[src/rtl/result_line_packer_pkg.sv]
`default_nettype none
// ============================================================================
// Module      : result_packer_pkg
// Description : Shared widths and types for the result-line packer and the
//               AFU c1Tx write path that consumes its packed lines.
// Revision    : 1.0 - initial release
// ============================================================================
package result_packer_pkg;

    localparam int DATA_LEN  = 32;
    localparam int LINE_BITS = 512;
    localparam int LANES     = LINE_BITS / DATA_LEN;
    localparam int CNT_W     = $clog2(LANES) + 1;

    // Lane count of a line: 0..LANES, hence one extra bit over log2(LANES)
    typedef logic [CNT_W-1:0]     t_lane_cnt;
    typedef logic [LINE_BITS-1:0] t_line;

endpackage : result_packer_pkg
`default_nettype wire

[src/rtl/result_line_packer_if.sv]
`default_nettype none
// ============================================================================
// Module      : result_line_packer_if
// Description : Word-in / line-out handshake bundle of the result-line packer.
//               master = word producer and line consumer, slave = packer.
// Revision    : 1.0 - initial release
// ============================================================================
interface result_line_packer_if #(
    parameter int DATA_LEN  = result_packer_pkg::DATA_LEN,
    parameter int LINE_BITS = result_packer_pkg::LINE_BITS
);
    localparam int LANES = LINE_BITS / DATA_LEN;
    localparam int CNT_W = $clog2(LANES) + 1;

    logic                 in_valid;
    logic [DATA_LEN-1:0]  in_data;
    logic                 in_ready;
    logic                 flush;
    logic                 out_valid;
    logic [LINE_BITS-1:0] out_data;
    logic [CNT_W-1:0]     out_count;
    logic                 out_ready;
    logic [31:0]          lines_emitted;
    logic                 busy;

    modport master (
        output in_valid, in_data, flush, out_ready,
        input  in_ready, out_valid, out_data, out_count, lines_emitted, busy
    );

    modport slave (
        input  in_valid, in_data, flush, out_ready,
        output in_ready, out_valid, out_data, out_count, lines_emitted, busy
    );

endinterface : result_line_packer_if
`default_nettype wire

[src/rtl/result_line_packer.sv]
`default_nettype none
// ============================================================================
// Module      : result_line_packer
// Description : Packs DATA_LEN-bit multiplier results into LINE_BITS cache
//               lines. Lines close when full or on flush; a single output
//               register holds the line until the write path takes it.
// Revision    : 1.0 - initial release
// ============================================================================
module result_line_packer #(
    parameter int DATA_LEN  = result_packer_pkg::DATA_LEN,
    parameter int LINE_BITS = result_packer_pkg::LINE_BITS
) (
    input  wire                   clk,
    input  wire                   reset,
    result_line_packer_if.slave   bus
);

    localparam int LANES = LINE_BITS / DATA_LEN;
    localparam int CNT_W = $clog2(LANES) + 1;

    logic [CNT_W-1:0]     r_asm_cnt;
    logic [LINE_BITS-1:0] r_asm_data;
    logic                 r_flush_pending;
    logic                 r_out_valid;
    logic [LINE_BITS-1:0] r_out_data;
    logic [CNT_W-1:0]     r_out_count;
    logic [31:0]          r_lines_emitted;

    logic w_in_ready;
    logic w_accept;
    logic w_line_closed;
    logic w_transfer;
    logic w_handshake;

    // in_ready comes from registers only, so upstream never sees a path
    // from out_ready or in_valid.
    assign w_in_ready    = (r_asm_cnt < CNT_W'(LANES)) && !r_flush_pending;
    assign w_accept      = bus.in_valid && w_in_ready;
    assign w_line_closed = (r_asm_cnt == CNT_W'(LANES)) ||
                           (r_flush_pending && (r_asm_cnt != '0));
    assign w_transfer    = w_line_closed && (!r_out_valid || bus.out_ready);
    assign w_handshake   = r_out_valid && bus.out_ready;

    // Assembly register: write accepted word into its lane, clear on hand-off.
    // A closed line blocks in_ready, so accept and transfer never coincide.
    always_ff @(posedge clk or posedge reset) begin
        if (reset) begin
            r_asm_cnt  <= '0;
            r_asm_data <= '0;
        end else if (w_transfer) begin
            r_asm_cnt  <= '0;
            r_asm_data <= '0;
        end else if (w_accept) begin
            for (int k = 0; k < LANES; k++) begin
                if (r_asm_cnt == CNT_W'(k)) begin
                    r_asm_data[k*DATA_LEN +: DATA_LEN] <= bus.in_data;
                end
            end
            r_asm_cnt <= r_asm_cnt + CNT_W'(1);
        end
    end

    // Flush request: held until the partial line leaves, or dropped when
    // there turns out to be nothing to close (empty or already-taken line).
    always_ff @(posedge clk or posedge reset) begin
        if (reset) begin
            r_flush_pending <= 1'b0;
        end else if (bus.flush) begin
            r_flush_pending <= 1'b1;
        end else if (w_transfer || (r_asm_cnt == '0)) begin
            r_flush_pending <= 1'b0;
        end
    end

    // Output register and hand-off counter; data stays stable while stalled.
    always_ff @(posedge clk or posedge reset) begin
        if (reset) begin
            r_out_valid     <= 1'b0;
            r_out_data      <= '0;
            r_out_count     <= '0;
            r_lines_emitted <= '0;
        end else begin
            if (w_transfer) begin
                r_out_valid <= 1'b1;
                r_out_data  <= r_asm_data;
                r_out_count <= r_asm_cnt;
            end else if (w_handshake) begin
                r_out_valid <= 1'b0;
            end
            if (w_handshake) begin
                r_lines_emitted <= r_lines_emitted + 32'd1;
            end
        end
    end

    assign bus.in_ready      = w_in_ready;
    assign bus.out_valid     = r_out_valid;
    assign bus.out_data      = r_out_data;
    assign bus.out_count     = r_out_count;
    assign bus.lines_emitted = r_lines_emitted;
    assign bus.busy          = (r_asm_cnt != '0) || r_out_valid || r_flush_pending;

endmodule : result_line_packer
`default_nettype wire
[src/flat_wrapper.sv]
// flat-port wrapper written by rule: the top's interface ports become plain ports
module result_line_packer_flat 
#(
    parameter int DATA_LEN  = result_packer_pkg::DATA_LEN,
    parameter int LINE_BITS = result_packer_pkg::LINE_BITS
)
  (clk, reset, bus_in_valid, bus_in_data, bus_flush, bus_out_ready, bus_in_ready, bus_out_valid, bus_out_data, bus_out_count, bus_lines_emitted, bus_busy);
  result_line_packer_if #(.DATA_LEN(DATA_LEN), .LINE_BITS(LINE_BITS)) bus_i ();
  input  wire clk;
  input  wire reset;
  input wire logic [$bits(bus_i.in_valid)-1:0] bus_in_valid;
  input wire logic [$bits(bus_i.in_data)-1:0] bus_in_data;
  input wire logic [$bits(bus_i.flush)-1:0] bus_flush;
  input wire logic [$bits(bus_i.out_ready)-1:0] bus_out_ready;
  output wire logic [$bits(bus_i.in_ready)-1:0] bus_in_ready;
  output wire logic [$bits(bus_i.out_valid)-1:0] bus_out_valid;
  output wire logic [$bits(bus_i.out_data)-1:0] bus_out_data;
  output wire logic [$bits(bus_i.out_count)-1:0] bus_out_count;
  output wire logic [$bits(bus_i.lines_emitted)-1:0] bus_lines_emitted;
  output wire logic [$bits(bus_i.busy)-1:0] bus_busy;
  assign bus_i.in_valid = bus_in_valid;
  assign bus_i.in_data = bus_in_data;
  assign bus_i.flush = bus_flush;
  assign bus_i.out_ready = bus_out_ready;
  assign bus_in_ready = bus_i.in_ready;
  assign bus_out_valid = bus_i.out_valid;
  assign bus_out_data = bus_i.out_data;
  assign bus_out_count = bus_i.out_count;
  assign bus_lines_emitted = bus_i.lines_emitted;
  assign bus_busy = bus_i.busy;
  result_line_packer #(.DATA_LEN(DATA_LEN), .LINE_BITS(LINE_BITS)) u_core (.clk(clk), .reset(reset), .bus(bus_i));
endmodule
[config.mk]
export PLATFORM = asap7
export DESIGN_NAME = result_line_packer_flat
export DESIGN_NICKNAME = d
export VERILOG_FILES = /design/src/rtl/result_line_packer_pkg.sv /design/src/rtl/result_line_packer_if.sv /design/src/rtl/result_line_packer.sv /design/src/flat_wrapper.sv
export SDC_FILE = /design/constraint.sdc
export NUM_CORES = 2
export LEC_CHECK = 0
export BUFFER_PORTS_ARGS = -buffer_cell BUFx4_ASAP7_75t_R
export CORE_UTILIZATION = 35
export CORNER = BC
export DETAILED_ROUTE_END_ITERATION = 8
export HOLD_SLACK_MARGIN = 10.0
export PLACE_DENSITY = 0.52
export SLEW_MARGIN = 25
export SYNTH_ARGS = -nofsm -noshare
export SYNTH_HDL_FRONTEND = slang
export SYNTH_SLANG_ARGS = --single-unit
[constraint.sdc]
# times in ps, capacitances in fF
create_clock -name clk -period 4050 [get_ports clk]
set_clock_uncertainty 15 [all_clocks]
set_input_delay 405 -clock clk [delete_from_list [all_inputs] [get_ports clk]]
set_output_delay 405 -clock clk [all_outputs]
set_load 5 [all_outputs]
==> impl_metrics.json <==
{
  "switching_share": 0.416,
  "multiInputGateArea_sq_um": 231,
  "utilization": 0.416,
  "numCtsBuffers": 56,
  "die_x_um": 46.7,
  "worst_pin_slew_ps": 395,
  "wl_um": 21200,
  "seq_area_frac_synth": 0.578,
  "synth_top_cell_by_area": "DFFASRHQNx1",
  "worstHoldStart": "u_core.bus.out_data[157]$_DFFE_PP0P_",
  "cpPeakStageDelay_ps": 55,
  "fill_cells": 9950,
  "synthCells": 4379,
  "fmax_ghz": 1.24,
  "power_frac_seq": 0.306,
  "cts_resized": 0,
  "portBuffers": 588,
  "cts_tree": "done",
  "antenna_cells": 0,
  "ir_drop_v": 0.000844,
  "syn_to_final_growth_pct": 18.1,
  "crit_required_ps": 4102,
  "cp_cell_sequence": "BUFx4 > OR2x6 > INVx3 > OR3x4 > BUFx16f > BUFx6f > BUFx16f > BUFx6f > BUFx16f > OA211x2",
  "drt_iter0_markers": 1567,
  "post-cts-setup-buffer-count": 0,
  "status": "complete, but fails checks",
  "hold_viol_final": 0,
  "synth_compound_area_frac": 0.180,
  "clock_latency_ps": 79,
  "fin_ws_ps": 3246,
  "grt_use_total": 0.112,
  "area.sequential_sq_um": 405,
  "htreeDepth": 2,
  "start_kind": "input port",
  "grt_pass1_vias": 41900,
  "slew_headroom": -0.234,
  "route.vias.total": 50500,
  "cts_root_buf": "BUFx16f",
  "finalMaxSlewViolations": 64,
  "worstReg2RegStart": "u_core.r_asm_cnt[0]$_DFFE_PP0P_",
  "synth-simple-area-share": 0.141,
  "leakage_nw": 376,
  "synth_xor_area_frac": 0.00687,
  "synth_comb_area_leader": "compound AO/OA/AOI/OAI gates",
  "place_ws_ps": 3171,
  "power.internal_w": 0.00118,
  "clock-sinks": 1068,
  "pwr-share-comb": 0.515,
  "rows": 165,
  "syn_area_per_cell_sq_um": 0.160,
  "drive_gt1_frac": 0.250,
  "dp_hpwl_um": 12500,
  "fin_nets": 5742,
  "clkPwrFrac": 0.179,
  "cts.clk_slew.worst_paths_ps": 13,
  "wire_per_inst_um": 3.45,
  "first_pass_iters": 5,
  "arrival_ps": 856,
  "min_path_type": "flop to flop",
  "synthAdderAreaFrac": 0,
  "end_kind": "flop",
  "dieArea_sq_um": 2190,
  "core_area_sq_um": 1990,
  "synth_top_area_frac": 0.578,
  "place_congestion": 0.551,
  "violations": "slew limit",
  "via_per_inst": 8.19,
  "rsz0062_at_grt": "false",
  "hold_buffers": 0,
  "yosys_register_bits": 1068,
  "cp_max_fo": 82,
  "cts_max_path_buffers": 3,
  "syn-cell-area_sq_um": 701,
  "ios": 589,
  "start_util": 0.352,
  "ys_warn_count": 1,
  "cp_common_cell": "BUFx16f",
  "finalSetupViolations": 0,
  "drv_cap": 0,
  "drc_errors": 0,
  "synth_cell_types": 27,
  "final_antenna_net_count": 0,
  "worstSetupPathType": "input port to flop",
  "tns_ps": 0,
  "synth_area_leaders": "DFFASRHQNx1, OA211x2, AOI21x1, AND4x1, INVx1",
  "grt_max_degree": 138,
  "p_per_area_nw_per_um2": 2450,
  "cpMaxStageDelayCell": "OA211x2",
  "gr-total-overflow": 0,
  "fin_crit_sh": 0.199,
  "power.net_switching_w": 0.000845,
  "crit_start": "bus_out_ready",
  "grt_pass1_wl_um": 30000,
  "timing.final.crit_period_ps": 804,
  "fp.dieH_um": 46.7
}
layout by cell type (no fill, tap or decap), types with 52 or more instances in the layout:
cell	n
OAI21x1	64
AOI21x1	383
BUFx24	52
DFFASRHQNx1	1068
OR4x1	154
OR3x1	110
TIEHIx1	1068
AND4x1	382
OA211x2	480
NAND2x1	328
BUFx4	588
INVx1	688
OA21x2	135
power by group through the flow:
stage	Clock [W]	Combinational [W]	Sequential (W)
6_report	0.000364	0.00104	0.000621
2_1_floorplan	0	0.000774	0.000631
3_5_place_dp	0	0.00103	0.000630
5_1_grt	0.000378	0.00108	0.000628
4_1_cts	0.000367	0.00103	0.000622
3_3_place_gp	0	0.00103	0.000630
Yosys cell counts:
cell type and instances:
AND2x2 6, AND3x1 7, AND4x1 382, AND4x2 1, AO21x1 6, AO32x1 32, AOI21x1 383, BUFx2 365
BUFx3 71, BUFx4f 13, BUFx6f 8, DFFASRHQNx1 1068, INVx1 690, NAND2x1 329, NAND3x1 2, NOR2x1 7
NOR2x2 1, OA211x2 480, OA21x2 135, OA31x2 1, OAI21x1 64, OR2x2 6, OR3x1 112, OR4x1 159
OR5x1 20, TIEHIx1 1, XNOR2x2 30
critical path, delay by kind of cell:
kind	cells	cell delay (ps)
AO/OA/AOI/OAI	1	55
buffers and inverters	7	191
AND/OR/NAND/NOR	2	71
final cells by class:
cell class                      count  share of cell area
Inverter                          690              0.0365
Tap cell                          413              0.0145
Clock buffer                       90              0.0358
Timing Repair Buffer              658              0.0871
Multi-Input combinational cell   2163               0.279
Tie cell                         1068              0.0564
Clock inverter                     12             0.00183
Sequential cell                  1068               0.489
cell families (layout without fill, tap and decap cells):
family | after synthesis | after routing
DFF | 1068 | 1068
and+or+nand+nor | 1032 | 1032
AOI/OAI and AO/OA | 1101 | 1101
other | 1 | 1068
buffers and inverters | 1147 | 1450
xor gates and xnor gates | 30 | 30
per-layer routing:
metal | part of all wire | routed length (um) | GRT usage
M3 | 0.48 | 10200 | 0.217
M7 | 0 | 0 | 0
M2 | 0.40 | 8600 | 0.287
M4 | 0.097 | 2060 | 0.0324
M6 | 0.000094 | 2 | 0
M5 | 0.019 | 414 | 0.0149
final timing paths:
path,end,slack (ps),cells after the start
max,u_core.r_asm_data[501]$_DFFE_PP0P_,3246,10
min,u_core.bus.out_data[157]$_DFFE_PP0P_,24,1
max reg2reg,u_core.r_asm_data[501]$_DFFE_PP0P_,3350,9
min reg2reg,u_core.bus.out_data[157]$_DFFE_PP0P_,24,1
max in group asynchronous,u_core.r_asm_data[198]$_DFFE_PP0P_,3300,6
min in group asynchronous,u_core.bus.out_data[12]$_DFFE_PP0P_,332,2
stage by stage:
stage	total power, W	std cells	hold slack, ps	cell area [sq um]
6_report	0.00203	6162	24.4	828
3_5_place_dp	0.00166	6039	24.4	790
3_3_place_gp	0.00166	6039	24.4	790
5_1_grt	0.00209	6162	25.3	828
2_1_floorplan	0.00140	5446	23.1	747
4_1_cts	0.00202	6141	24.9	821
flip-flops by register name, indices dropped and copies added (netlist names):
signal / cells
u_core.bus.out_valid: 1
u_core.r_asm_data: 512
u_core.r_asm_cnt: 5
u_core.bus.lines_emitted: 32
u_core.r_flush_pending: 1
u_core.bus.out_data: 512
u_core.bus.out_count: 5
No activity file was read; power rests on OpenSTA's default activity.
